==> src/rtl/pc_unit_ras_if.sv <==
// pc_unit_ras_if: control inputs and PC/RAS status outputs of the fetch-PC unit
interface pc_unit_ras_if #(parameter int ADDR_W = 30, parameter int RAS_DEPTH = 4);
  logic stall, exc, br_taken, jmp, jr, is_call, is_ret;
  logic [15:0] br_off;
  logic [25:0] jmp_imm;
  logic [31:0] jr_target;
  logic [ADDR_W-1:0] pc, npc;
  logic ras_hit, ras_mispred;
  logic [$clog2(RAS_DEPTH):0] ras_count;
  modport master (
    output stall, exc, br_taken, br_off, jmp, jmp_imm, jr, jr_target, is_call, is_ret,
    input pc, npc, ras_hit, ras_mispred, ras_count
  );
  modport slave (
    input stall, exc, br_taken, br_off, jmp, jmp_imm, jr, jr_target, is_call, is_ret,
    output pc, npc, ras_hit, ras_mispred, ras_count
  );
endinterface

==> src/rtl/pc_unit_ras.sv <==
// pc_unit_ras: registered fetch PC with next-PC selection and a circular return-address stack
module pc_unit_ras #(
  parameter int ADDR_W = 30,
  parameter int RAS_DEPTH = 4,
  parameter bit RAS_EN = 1'b1,
  parameter logic [ADDR_W-1:0] RESET_PC = 'h0000_0C00,
  parameter logic [ADDR_W-1:0] EXC_PC = 'h0000_1060
) (
  input logic clk,
  input logic rst,
  pc_unit_ras_if.slave bus
);
  localparam int PW = $clog2(RAS_DEPTH);
  localparam int CW = PW + 1;
  localparam logic [ADDR_W-1:0] HI_MASK = ~ADDR_W'(27'h3FF_FFFF);
  logic [ADDR_W-1:0] pcReg, npc, pcInc, brTgt, jmpTgt, jrWord, rasTop;
  logic [ADDR_W-1:0] rasMem [RAS_DEPTH];
  logic [PW-1:0] wrPtr, topIdx;
  logic [CW-1:0] rasCnt;
  logic hit, upd, push;
  logic unusedBits;
  assign unusedBits = ^bus.jr_target[1:0];
  assign topIdx = wrPtr - 1'b1;
  assign rasTop = rasMem[topIdx];
  assign pcInc = pcReg + 1'b1;
  assign brTgt = pcReg + {{(ADDR_W-16){bus.br_off[15]}}, bus.br_off};
  assign jmpTgt = (pcReg & HI_MASK) | ADDR_W'(bus.jmp_imm);
  assign jrWord = bus.jr_target[ADDR_W+1:2];
  // A pop is exactly a return that consumed the RAS top.
  assign hit = RAS_EN && !rst && !bus.exc && bus.jr && bus.is_ret && rasCnt != '0;
  assign upd = !rst && !bus.exc && (!bus.stall || bus.jr || bus.jmp || bus.br_taken);
  assign push = RAS_EN && upd && bus.is_call && (bus.jmp || bus.jr);
  always_comb begin
    npc = bus.exc ? EXC_PC :
          bus.jr ? (hit ? rasTop : jrWord) :
          bus.jmp ? jmpTgt :
          bus.br_taken ? brTgt :
          bus.stall ? pcReg : pcInc;
  end
  always_ff @(posedge clk) begin
    if (rst) begin
      pcReg <= RESET_PC;
      wrPtr <= '0;
      rasCnt <= '0;
    end else begin
      pcReg <= npc;
      if (hit && !push) begin
        wrPtr <= topIdx;
        rasCnt <= rasCnt - 1'b1;
      end else if (push && !hit) begin
        wrPtr <= wrPtr + 1'b1;
        if (rasCnt != CW'(RAS_DEPTH)) rasCnt <= rasCnt + 1'b1;
      end
    end
  end
  // When full, wrPtr already points at the oldest entry, so a push overwrites it.
  always_ff @(posedge clk) begin
    if (push) rasMem[hit ? topIdx : wrPtr] <= pcInc;
  end
  assign bus.pc = pcReg;
  assign bus.npc = npc;
  assign bus.ras_hit = hit;
  assign bus.ras_mispred = hit && rasTop != jrWord;
  assign bus.ras_count = rasCnt;
endmodule

==> src/flat_wrapper.sv <==
// flat-port wrapper written by rule: the top's interface ports become plain ports
module pc_unit_ras_flat 
#(
  parameter int ADDR_W = 30,
  parameter int RAS_DEPTH = 4,
  parameter bit RAS_EN = 1'b1,
  parameter logic [ADDR_W-1:0] RESET_PC = 'h0000_0C00,
  parameter logic [ADDR_W-1:0] EXC_PC = 'h0000_1060
)
  (clk, rst, bus_stall, bus_exc, bus_br_taken, bus_br_off, bus_jmp, bus_jmp_imm, bus_jr, bus_jr_target, bus_is_call, bus_is_ret, bus_pc, bus_npc, bus_ras_hit, bus_ras_mispred, bus_ras_count);
  pc_unit_ras_if #(.ADDR_W(ADDR_W), .RAS_DEPTH(RAS_DEPTH)) bus_i ();
  input logic clk;
  input logic rst;
  input wire logic [$bits(bus_i.stall)-1:0] bus_stall;
  input wire logic [$bits(bus_i.exc)-1:0] bus_exc;
  input wire logic [$bits(bus_i.br_taken)-1:0] bus_br_taken;
  input wire logic [$bits(bus_i.br_off)-1:0] bus_br_off;
  input wire logic [$bits(bus_i.jmp)-1:0] bus_jmp;
  input wire logic [$bits(bus_i.jmp_imm)-1:0] bus_jmp_imm;
  input wire logic [$bits(bus_i.jr)-1:0] bus_jr;
  input wire logic [$bits(bus_i.jr_target)-1:0] bus_jr_target;
  input wire logic [$bits(bus_i.is_call)-1:0] bus_is_call;
  input wire logic [$bits(bus_i.is_ret)-1:0] bus_is_ret;
  output wire logic [$bits(bus_i.pc)-1:0] bus_pc;
  output wire logic [$bits(bus_i.npc)-1:0] bus_npc;
  output wire logic [$bits(bus_i.ras_hit)-1:0] bus_ras_hit;
  output wire logic [$bits(bus_i.ras_mispred)-1:0] bus_ras_mispred;
  output wire logic [$bits(bus_i.ras_count)-1:0] bus_ras_count;
  assign bus_i.stall = bus_stall;
  assign bus_i.exc = bus_exc;
  assign bus_i.br_taken = bus_br_taken;
  assign bus_i.br_off = bus_br_off;
  assign bus_i.jmp = bus_jmp;
  assign bus_i.jmp_imm = bus_jmp_imm;
  assign bus_i.jr = bus_jr;
  assign bus_i.jr_target = bus_jr_target;
  assign bus_i.is_call = bus_is_call;
  assign bus_i.is_ret = bus_is_ret;
  assign bus_pc = bus_i.pc;
  assign bus_npc = bus_i.npc;
  assign bus_ras_hit = bus_i.ras_hit;
  assign bus_ras_mispred = bus_i.ras_mispred;
  assign bus_ras_count = bus_i.ras_count;
  pc_unit_ras #(.ADDR_W(ADDR_W), .RAS_DEPTH(RAS_DEPTH), .RAS_EN(RAS_EN), .RESET_PC(RESET_PC), .EXC_PC(EXC_PC)) u_core (.clk(clk), .rst(rst), .bus(bus_i));
endmodule
==> config.mk <==
export PLATFORM = ihp-sg13g2
export DESIGN_NAME = pc_unit_ras_flat
export DESIGN_NICKNAME = d
export VERILOG_FILES = /design/src/rtl/pc_unit_ras_if.sv /design/src/rtl/pc_unit_ras.sv /design/src/flat_wrapper.sv
export SDC_FILE = /design/constraint.sdc
export NUM_CORES = 1
export LEC_CHECK = 0
export BUFFER_PORTS_ARGS = -buffer_cell sg13g2_buf_2
export CAP_MARGIN = 20
export CORE_MARGIN = 22
export CORE_UTILIZATION = 40
export DETAILED_ROUTE_END_ITERATION = 8
export PLACE_DENSITY = 0.57
export SYNTH_ARGS = -nofsm -noshare
export SYNTH_HDL_FRONTEND = slang
export SYNTH_SLANG_ARGS = --single-unit
export TNS_END_PERCENT = 30
==> constraint.sdc <==
create_clock -name clk -period 4.8 [get_ports clk]
set_input_delay 0.96 -clock clk [delete_from_list [all_inputs] [get_ports clk]]
set_output_delay 0.96 -clock clk [all_outputs]
set_load 0.01 [all_outputs]
-- Word-level counts from Yosys, hierarchy flattened
Memories as Yosys holds them, arrays and structs flattened.
Cells that the tools add are included.
- register bits after elaboration: 35
- RAM bits: 120
- bits of input ports: 83
- memories kept: 1
- $add $sub $neg: 6
- equal/unequal tests: 2
- mux-type cells: 14
- bitwise operators: 1
- reduce and logical (&&, ||, !) cells: 23
- memory list (memory ; depth ; bits a word ; rd ports ; clocked after memory_dff ; wr ports ; RTL line ; text):
    u_core.rasMem ; 4 ; 30 ; 1 ; 0 ; 1 ; pc_unit_ras.sv:17 ; logic [ADDR_W-1:0] rasMem [RAS_DEPTH];
- operators with widths (operator ; count):
    30-bit 2-to-1 mux ; 6
    30-bit by 1-bit adder with 30-bit output (second input constant) ; 1
    30-bit adder ; 1
    30-bit inequality test ; 1
    30-bit by 26-bit OR with 30-bit output ; 1
    1-bit logical AND ; 10
    3-bit 2-to-1 mux ; 3
    2-bit 2-to-1 mux ; 3
    1-bit logical NOT ; 5
    1-bit logical OR ; 4
    2-bit nonzero test ; 2
    3-bit by 1-bit adder with 3-bit output (second input constant) ; 1
    3-bit inequality test (second input constant) ; 1
    3-bit nonzero test ; 1
    3-bit by 1-bit subtractor with 3-bit output (second input constant) ; 1
    2-bit by 1-bit adder with 2-bit output (second input constant) ; 1
    1-bit 2-to-1 mux ; 2
    2-bit AND reduction ; 1
    2-bit by 1-bit subtractor with 2-bit output (second input constant) ; 1

-- Depth between registers and ports, before layout
Gate-level depths: netlist of the first run.
- depth after elaboration: 11
- depth in mapped cells: 13

-- Worst setup path before layout of the first run
OpenSTA, ideal clock, no wires.
- path kind: input to output
- start point: in bus_br_off[7]
- end point: out bus_npc[25]
- data arrival time: 2.366 ns
- required time: 3.840 ns
- path slack: 1.474 ns
- cell stages on the path: 11
- buffers on the path: 2
- cells stage by stage: buf_2 > or2_1 > a221oi_1 > nand3_1 > a221oi_1 > buf_2 > a21oi_1 > nor2_1 > mux2_1 > mux2_1 > nor3_1
- word-level cells in the longest chain between the ends: 5
- ends and longest elaborated chain (element ; RTL line ; text):
    start: declaration ; flat_wrapper.sv:17 ; input wire logic [$bits(bus_i.br_off)-1:0] bus_br_off;
    30-bit adder ; pc_unit_ras.sv:26 ; assign brTgt = pcReg + {{(ADDR_W-16){bus.br_off[15]}}, bus.br_off};
    30-bit 2-to-1 mux ; pc_unit_ras.sv:37 ; bus.br_taken ? brTgt :
    30-bit 2-to-1 mux ; pc_unit_ras.sv:36 ; bus.jmp ? jmpTgt :
    30-bit 2-to-1 mux ; pc_unit_ras.sv:35 ; bus.jr ? (hit ? rasTop : jrWord) :
    30-bit 2-to-1 mux ; pc_unit_ras.sv:34 ; npc = bus.exc ? EXC_PC :
    end: declaration ; flat_wrapper.sv:25 ; output wire logic [$bits(bus_i.npc)-1:0] bus_npc;
Every way passes these cells.

-- Final worst setup path of the first run
- start point: in bus_br_off[4]
- end point: out bus_npc[20]
The elaborated chain is that of the path after synthesis.

==> out/metrics.cfg, run 1 <==
[run_status]
status = finished, violations left
violations = fanout limit

[clock_tree]
cts_resized = 0
post_cts.repair.setup_buffers = 0
clock-sinks = 155
cts_hold_buf = 0
path_clk_slew_ns = 0.03
clk_latency_ns = 0.37
numCtsBuffers = 49
htreeDepth = 5
cts_tree = built
cts-root-buf = buf_8
cts_buffer_depth = 3

[routing]
metal4WireLength_um = 2040
dr.first_iter.drc_count = 667
first_pass_iters = 4
dr_wl_metal3_um = 23700
routedLengthmetal2_um = 26300
via_count = 10300
vias_per_cell = 6.26
antenna_left = 0
wl_per_cell_um = 31.6
drc = 0
drt-total-wl_um = 52100

[layout]
area_delta_synth_final_pct = 18.7
layout.nets = 1726
fin_util_pct = 47.9
antennaDiodeCount = 0
drive_above_1_share_pct = 12.7
postLayoutCellArea_um2 = 23200
fin_cells = 1646

[setup_path]
worstPathArrival_ns = 3.09
critPathMostFrequentCell = a221oi_1
worst-path-max-fanout = 7
path_buf_inv = 2
worstSetupStartpointType = primary input
cp_cell_sequence = buf_2, nand2_1, o21ai_1, a221oi_1, a221oi_1, a221oi_1, and2_1, a221oi_1, xor2_1, a21oi_1, buf_2
end_kind = output pin
cpMaxStageDelayCell = a221oi_1
crit_type = in2out
cp_slowest_stage_delay_ns = 0.54
cp_top_family = compound AO/OA/AOI/OAI gates
required_ns = 3.84

[synthesis]
synth_area_leaders = dfrbpq_1, a21oi_1, nor2_1
synth_top_area_share_pct = 38.9
synth_flop_cell = dfrbpq_1
seq_area_frac_synth_pct = 38.9
synth-warning-count = 1
synth_most_common_cell = nor2_1
syn-cell-area_um2 = 19500
synth_common_cells = nor2_1, a21oi_1, dfrbpq_1
synth_cells = 1308
synth_cell_types = 36
syn_area_per_cell_um2 = 14.9
synth_top_area_cell = dfrbpq_1
synth-seq-cells = 155

[pwr]
p_total_mw = 3.96
max-vdd-ir-drop_uv = 3760
cellLeakagePower_nw = 1680
p_per_area_nw_per_um2 = 171

[sta]
fin_crit_ns = 4.05
fin_skew_ns = 0.00923
rsz0062_at_grt = false
whs_ns = 0.282
tightestPinTransition_ns = 0.603
finalSetupTns_ns = 0
final.period_utilization_pct = 84.5
hold_viol = 0
clock.fmax_ghz = 0.247
drv_slew = 0
finalSetupViolCount = 0
fin_ws_ns = 0.746
max-slew-margin-rel_pct = 75.9
drv_fanout = 1

[grt]
grt_pass1_wl_um = 76200
grt_max_degree = 17
grt_pass1_vias = 10300
grt.total_usage_pct = 9.73
antenna_found_initial = 0
grt.overflow.total = 0

[die]
rows = 58
die_y_um = 265
nWellTaps = 0
start_util_pct = 40.4
ios = 148
design.core.area_um2 = 48400
die-area_um2 = 70200
die_w_um = 265

[placement]
place_inst = 1592
placed_area_um2 = 21700
dpl.hpwl_um = 42400
gp_congestion = 0.529
pre_cts_ws_ns = 0.768
numPortBuffers = 145

[flow_run]
max-cap-violations = 0

[worst_hold_path]
hold_path_class = reg2reg

[tightest hold or removal path: cells and delay by family, from the launching register on]
family          cells  cell delay, ns
flops               1            0.17
simple gates        1            0.04
compound gates      1            0.04
[per-layer routing]
metal,global-route usage (%),share of wire [%],vias up
Metal1,-,-,5203
Metal2,23.9,51,4819
Metal3,15.7,46,277
Metal4,0.219,3.9,0
Metal5,0,0,-
[sequential cells by signal, summed over array words and instances, names as in the netlist]
signal and cells:
u_core.bus.ras_count 3, u_core.rasMem 120, u_core.wrPtr 2, u_core.bus.pc 30
[path summary, 6_finish.rpt]
kind | start | endpoint | slack (ns) | depth (start not counted)
worst max register to register | u_core.bus.ras_count[0] | u_core.rasMem[0][15] | 2.29 | 14
worst min-delay path | u_core.rasMem[2][6] | u_core.rasMem[2][6] | 0.28 | 2
worst min register to register | u_core.rasMem[2][6] | u_core.rasMem[2][6] | 0.28 | 2
worst max-delay path | bus_br_off[4] | bus_npc[20] | 0.75 | 11
[cell usage in the layout (no fill, tap or decap)]
| cell | count |
|---|---|
| nor2_1 | 175 |
| a21oi_1 | 156 |
| dfrbpq_1 | 155 |
| tiehi | 155 |
| buf_2 | 147 |
| nand2_1 | 117 |
| buf_1 | 110 |
| o21ai_1 | 83 |
| xnor2_1 | 68 |
| and2_1 | 45 |
| nor3_1 | 42 |
| inv_1 | 36 |
| nand3_1 | 35 |
| buf_8 | 33 |
| mux2_1 | 32 |
| mux4_1 | 30 |
| xor2_1 | 29 |
| nand4_1 | 24 |
| or2_1 | 23 |
| a221oi_1 | 22 |
| a22oi_1 | 20 |
| nand2b_1 | 17 |
| nor4_1 | 17 |
| buf_16 | 16 |
| a21o_1 | 15 |
| and3_1 | 9 |
| or3_1 | 6 |
| nor2b_1 | 6 |
| nor3_2 | 5 |
| nand3b_1 | 5 |
| nor2_2 | 3 |
| nor4_2 | 3 |
| and4_1 | 3 |
| or4_1 | 2 |
| nand2_2 | 2 |
[report_power, final]
group          internal [mW]  total, mW  switching [mW]
Clock                  0.991       1.46           0.470
Sequential              1.95       2.01          0.0633
Combinational          0.199      0.479           0.280
Total                   3.14       3.96           0.813
[cell families (layout without fill, tap and decap cells)]
group / Yosys count / in the layout / share of synthesized area (%)
DFF: 155 / 155 / 38.9
AOI/OAI and AO/OA: 296 / 296 / 14.8
other: 1 / 155 / 0.0371
buffers and inverters: 158 / 342 / 6.63
and+or+nand+nor: 539 / 539 / 23.6
muxes: 62 / 62 / 8.82
xor gates and xnor gates: 97 / 97 / 7.21
[cell type report]
type / instances / area (µm²)
Tie cell: 155 / 1120
Sequential cell: 155 / 7590
Timing Repair Buffer: 257 / 2130
Clock buffer: 49 / 1500
Inverter: 31 / 169
Clock inverter: 5 / 27.2
Fill cell: 2959 / 25200
Multi-Input combinational cell: 994 / 10600
No activity file was read; power rests on OpenSTA's default activity.
==> run 2, diff against run 1 <==
==> constraint.sdc (replaced) <==
create_clock -name clk -period 3.8 [get_ports clk]
set_input_delay 0.76 -clock clk [delete_from_list [all_inputs] [get_ports clk]]
set_output_delay 0.76 -clock clk [all_outputs]
set_load 0.01 [all_outputs]
==> run 2 against run 1 <==
  * The flow still finishes with violations (fanout limit)
  * Sequential power is 26% higher
  * Final area is 0.40% higher
  * Sequential share of layout area is 0.13 points lower
  * Critical path type unchanged
  * Critical endpoint is now bus_npc[24]
  * Largest power group unchanged
==> out/metrics.cfg, run 2 (synthesis results as in run 1) <==
[run_status]
status = finished, violations left  ; unchanged
violations = fanout limit  ; unchanged

[layout]
layout.nets = 1735  ; was 1726
antennaDiodeCount = 0  ; unchanged
largest_reg_flops = 120  ; unchanged
final_cell_mix = nor2_1, a21oi_1, dfrbpq_1, tiehi, buf_2  ; unchanged
drive_above_1_share_pct = 13.2  ; was 12.7%
area_delta_synth_final_pct = 19.2  ; was 18.7%
final_common_cell = nor2_1  ; unchanged
regMostFlops = u_core.rasMem  ; unchanged

[grt]
grt_max_degree = 17  ; unchanged
grt.overflow.total = 0  ; unchanged
grt_pass1_vias = 10400  ; was 10300
grt.total_usage_pct = 9.67  ; was 9.73%
antenna_found_initial = 0  ; unchanged
grt_pass1_wl_um = 76200  ; unchanged

[clock_tree]
htreeDepth = 5  ; unchanged
clock-sinks = 155  ; unchanged
clk_latency_ns = 0.37  ; about the same
cts-root-buf = buf_8  ; unchanged
path_clk_slew_ns = 0.03  ; about the same
post_cts.repair.setup_buffers = 0  ; unchanged
cts_hold_buf = 0  ; unchanged
cts_resized = 0  ; unchanged
cts_buffer_depth = 3  ; unchanged
cts_tree = built  ; unchanged
numCtsBuffers = 49  ; unchanged

[routing]
first_pass_iters = 7  ; was 4
drt-total-wl_um = 51600  ; was 52100 µm
dr.first_iter.drc_count = 636  ; was 667
vias_per_cell = 6.22  ; was 6.26
wl_per_cell_um = 31.2  ; was 31.6 µm
antenna_left = 0  ; unchanged
drc = 0  ; unchanged
via_count = 10300  ; about the same

[setup_path]
worstSetupStartpointType = primary input  ; unchanged
crit_type = in2out  ; unchanged
r2r-end = u_core.bus.pc[14]  ; was u_core.rasMem[0][15]
worstPathArrival_ns = 2.79  ; was 3.09 ns
rrSetupSlack_ns = 1.48  ; was 2.29 ns
cp-endpoint = bus_npc[24]  ; was bus_npc[20]
required_ns = 3.04  ; was 3.84 ns
startpoint = bus_br_off[0]  ; was bus_br_off[4]
timing.rr.start = u_core.bus.pc[4]  ; was u_core.bus.ras_count[0]
end_kind = output pin  ; unchanged
r2r_cells = 11  ; was 14
worst-path-max-fanout = 5  ; was 7

[sta]
fin_crit_ns = 3.55
fin_ws_ns = 0.255  ; was 0.746 ns
rsz0062_at_grt = false  ; unchanged
whs_ns = 0.282  ; about the same
fin_skew_ns = 0.00759  ; was 0.00923 ns
tightestPinTransition_ns = 0.450  ; was 0.603 ns
max-slew-margin-rel_pct = 82.1  ; was 75.9%
clock.fmax_ghz = 0.282
drv_fanout = 1  ; unchanged
finalSetupTns_ns = 0  ; unchanged
final.period_utilization_pct = 93.3
drv_slew = 0  ; unchanged
hold_viol = 0  ; unchanged
finalSetupViolCount = 0  ; unchanged

[pwr]
max-vdd-ir-drop_uv = 3320  ; was 3760 µV
p_per_area_nw_per_um2 = 214  ; was 171 nW/µm²
cellLeakagePower_nw = 1670  ; was 1680 nW
p_total_mw = 4.99  ; was 3.96 mW

[die]
design.core.area_um2 = 48400  ; unchanged
ios = 148  ; unchanged
die_y_um = 265  ; unchanged
rows = 58  ; unchanged
nWellTaps = 0  ; unchanged
die_w_um = 265  ; unchanged
die-area_um2 = 70200  ; unchanged
start_util_pct = 40.4  ; unchanged

[worst_hold_path]
hold_path_class = reg2reg  ; unchanged

[placement]
numPortBuffers = 145  ; unchanged
pre_cts_ws_ns = 0.308  ; was 0.768 ns
gp_congestion = 0.524  ; was 0.529
dpl.hpwl_um = 42200  ; was 42400 µm

[flow_run]
max-cap-violations = 0  ; unchanged

-- run 2: cell types whose count changed in the layout (fill, tap and decap cells not counted), sizes merged --
cell | previous run | this run
buf | 306 | 315
-- run 2: power breakdown --
group	total [mW]	switching [mW]	internal [mW]
registers	2.54	0.0800	2.46
clock network	1.84	0.583	1.25
logic	0.605	0.352	0.253
total	4.99	1.01	3.97
-- run 2: worst min path at each step --
stage | startpoint | endpoint | cells past startpoint
global placement | u_core.rasMem[2][8] | u_core.rasMem[2][8] | 2
detailed placement | u_core.rasMem[2][13] | u_core.rasMem[2][13] | 2
floorplan | u_core.rasMem[2][0] | u_core.rasMem[2][0] | 2
finish | u_core.rasMem[2][5] | u_core.rasMem[2][5] | 2
global route | u_core.rasMem[2][22] | u_core.rasMem[2][22] | 2
CTS | u_core.rasMem[2][22] | u_core.rasMem[2][22] | 2
-- run 2: worst max-delay path, stage by stage --
cell and delay (ns):
buf_2 0.08, a22oi_1 0.13, o21ai_1 0.09, a221oi_1 0.32, buf_1 0.22, nand2_1 0.13, a22oi_1 0.26, a21oi_1 0.12
o21ai_1 0.16, mux2_1 0.21, nor2_1 0.17, buf_2 0.14
-- run 2: layout make-up --
cell class | count | area, µm²
Clock buffer | 49 | 1500
Timing Repair Buffer | 266 | 2220
Clock inverter | 5 | 27.2
Inverter | 31 | 169
Sequential cell | 155 | 7590
Fill cell | 2940 | 25100
Multi-Input combinational cell | 994 | 10600
Tie cell | 155 | 1120
-- run 2: stage by stage --
stage	utilization [%]	instances	cell area (µm²)
floorplan	-	1462	20700
global placement	44.9	1601	21800
detailed placement	44.9	1601	21800
CTS	48.1	1655	23300
global route	48.1	1655	23300
finish	48.1	1655	23300
-- run 2: layer usage --
layer | GRT usage [%] | vias up | routed length (µm)
Metal5 | 0 | - | 0
Metal1 | - | 5217 | -
Metal3 | 15.7 | 272 | 23500
Metal2 | 23.7 | 4811 | 25800
Metal4 | 0.138 | 0 | 2280
==> run 3, diff against run 2 <==
--- a/config.mk
+++ b/config.mk
@@ -10,7 +10,7 @@
 export CORE_MARGIN = 22
 export CORE_UTILIZATION = 40
 export DETAILED_ROUTE_END_ITERATION = 8
-export PLACE_DENSITY = 0.57
+export PLACE_DENSITY_LB_ADDON = 0.15
 export SYNTH_ARGS = -nofsm -noshare
 export SYNTH_HDL_FRONTEND = slang
 export SYNTH_SLANG_ARGS = --single-unit
==> run 3 against run 2 <==
  * The flow still finishes with violations (fanout limit)
  * Utilization down 0.15 points
  * Critical path depth down 1
  * Sequential share of layout area up 0.10 points
  * Final area down 0.31%
  * Sequential power about the same
  * Fmax down 1.6%
  * Sequential cell count unchanged
  * Clock skew down 0.00075 ns
  * Clock power about the same
  * Register-to-register slack worse by 0.11 ns
==> out/metrics.cfg, run 3 (synthesis results as in run 1) <==
[die]
design.core.area_um2 = 48400  ; unchanged
nWellTaps = 0  ; unchanged
rows = 58  ; unchanged
ios = 148  ; unchanged
die_w_um = 265  ; unchanged
start_util_pct = 40.4  ; unchanged
die_y_um = 265  ; unchanged
die-area_um2 = 70200  ; unchanged

[clock_tree]
cts_buffer_depth = 3  ; unchanged
cts_hold_buf = 0  ; unchanged
clk_latency_ns = 0.37  ; about the same
clock-sinks = 155  ; unchanged
cts_tree = built  ; unchanged
post_cts.repair.setup_buffers = 0  ; unchanged
cts-root-buf = buf_8  ; unchanged
htreeDepth = 5  ; unchanged
path_clk_slew_ns = 0.02  ; was 0.03 ns
cts_resized = 0  ; unchanged
numCtsBuffers = 49  ; unchanged

[setup_path]
r2r-end = u_core.bus.pc[20]  ; was u_core.bus.pc[14]
crit_type = in2out  ; unchanged
rrSetupSlack_ns = 1.37  ; was 1.48 ns
worstPathArrival_ns = 2.84  ; was 2.79 ns
end_kind = output pin  ; unchanged
worst-path-max-fanout = 7  ; was 5
r2r_cells = 10  ; was 11
worstSetupStartpointType = primary input  ; unchanged
timing.rr.start = u_core.bus.pc[4]  ; unchanged
required_ns = 3.04  ; about the same

[placement]
placed_area_um2 = 21700  ; was 21800 µm²
gp_congestion = 0.524  ; unchanged
dpl.hpwl_um = 42500  ; was 42200 µm
numPortBuffers = 145  ; unchanged

[layout]
postLayoutCellArea_um2 = 23200  ; was 23300 µm²
drive_above_1_share_pct = 13.1  ; was 13.2%
layout.nets = 1727  ; was 1735
antennaDiodeCount = 0  ; unchanged
largest_reg_flops = 120  ; unchanged
final_cell_mix = nor2_1, a21oi_1, dfrbpq_1, tiehi, buf_2  ; unchanged
final_common_cell = nor2_1  ; unchanged
regMostFlops = u_core.rasMem  ; unchanged
area_delta_synth_final_pct = 18.8  ; was 19.2%

[sta]
max-slew-margin-rel_pct = 76.4  ; was 82.1%
fin_skew_ns = 0.00683  ; was 0.00759 ns
fin_crit_ns = 3.60  ; was 3.55 ns
rsz0062_at_grt = false  ; unchanged
drv_slew = 0  ; unchanged
final.period_utilization_pct = 94.8  ; was 93.3%
finalSetupViolCount = 0  ; unchanged
tightestPinTransition_ns = 0.591  ; was 0.450 ns
hold_viol = 0  ; unchanged
drv_fanout = 1  ; unchanged
finalSetupTns_ns = 0  ; unchanged
clock.fmax_ghz = 0.277  ; was 0.282 GHz

[grt]
grt_pass1_wl_um = 75800  ; was 76200 µm
grt.overflow.total = 0  ; unchanged
grt_max_degree = 17  ; unchanged
grt.total_usage_pct = 9.65  ; was 9.67%
antenna_found_initial = 0  ; unchanged
grt_pass1_vias = 10400  ; about the same

[pwr]
p_per_area_nw_per_um2 = 215  ; was 214 nW/µm²
cellLeakagePower_nw = 1670  ; about the same
max-vdd-ir-drop_uv = 3570  ; was 3320 µV

[run_status]
status = finished, violations left  ; unchanged
violations = fanout limit  ; unchanged

[worst_hold_path]
hold_path_class = reg2reg  ; unchanged
hp-start = u_core.rasMem[2][15]  ; was u_core.rasMem[2][5]
min_to = u_core.rasMem[2][15]  ; was u_core.rasMem[2][5]
worstHoldPathCells = 2  ; unchanged

[routing]
antenna_left = 0  ; unchanged
dr.first_iter.drc_count = 637  ; was 636
drt-total-wl_um = 51800  ; was 51600 µm
first_pass_iters = 4  ; was 7
via_count = 10300  ; about the same
drc = 0  ; unchanged
wl_per_cell_um = 31.5  ; was 31.2 µm
vias_per_cell = 6.26  ; was 6.22

[flow_run]
max-cap-violations = 0  ; unchanged

==> run 3: changes by cell type in the layout (fill, tap and decap cells not counted) <==
| cell | before | now |
|---|---|---|
| buf_1 | 110 | 104 |
| buf_4 | 2 | 0 |
==> run 3: worst max-delay path, cell delays in order <==
cell and delay, ns:
buf_2 0.10, nand2_1 0.09, o21ai_1 0.19, a221oi_1 0.18
a221oi_1 0.51, a221oi_1 0.35, and2_1 0.15, a221oi_1 0.15
xor2_1 0.16, a21oi_1 0.10, buf_2 0.11
==> run 3: layout make-up <==
class,instances,area [µm²]
fillers,2972,25200
repair buffers,258,2150
clock buffers,49,1500
tie cells,155,1120
flip-flops and latches,155,7590
multi-input cells,994,10600
inverters,31,169
clock inverters,5,27.2
==> run 3: power breakdown <==
part	total [mW]	internal, mW	switching [mW]
registers	2.54	2.46	0.0796
logic	0.604	0.252	0.351
clock network	1.84	1.25	0.584
total	4.99	3.97	1.01
==> run 3: layer usage <==
layer / up-vias / wire length [µm] / GRT usage (%)
Metal1: 5200 / - / -
Metal2: 4797 / 25400 / 23.3
Metal3: 310 / 24000 / 15.8
Metal4: 2 / 2480 / 0.294
Metal5: - / 24 / 0
==> run 3: how the worst max path moves through the flow <==
stage                  end  depth (start not counted)     startpoint  slack, ns
2_1_floorplan  bus_npc[25]                         11  bus_br_off[7]       0.87
3_3_place_gp   bus_npc[20]                         11  bus_br_off[4]       0.29
3_5_place_dp   bus_npc[20]                         11  bus_br_off[4]       0.27
4_1_cts        bus_npc[27]                         12  bus_br_off[1]       0.26
5_1_grt        bus_npc[27]                         12  bus_br_off[1]       0.08
6_report       bus_npc[20]                         11  bus_br_off[4]       0.20
==> run 3: metrics by stage <==
stage	setup slack, ns	total power, mW	utilization (%)	hold WS [ns]	std cells
after floorplan	0.874	2.95	-	0.262	1462
after global placement	0.288	3.15	44.8	0.272	1593
after detailed placement	0.274	3.16	44.8	0.279	1593
after CTS	0.262	5.00	48.0	0.286	1647
after global routing	0.0797	5.15	48.0	0.299	1647
final	0.196	4.99	48.0	0.280	1647
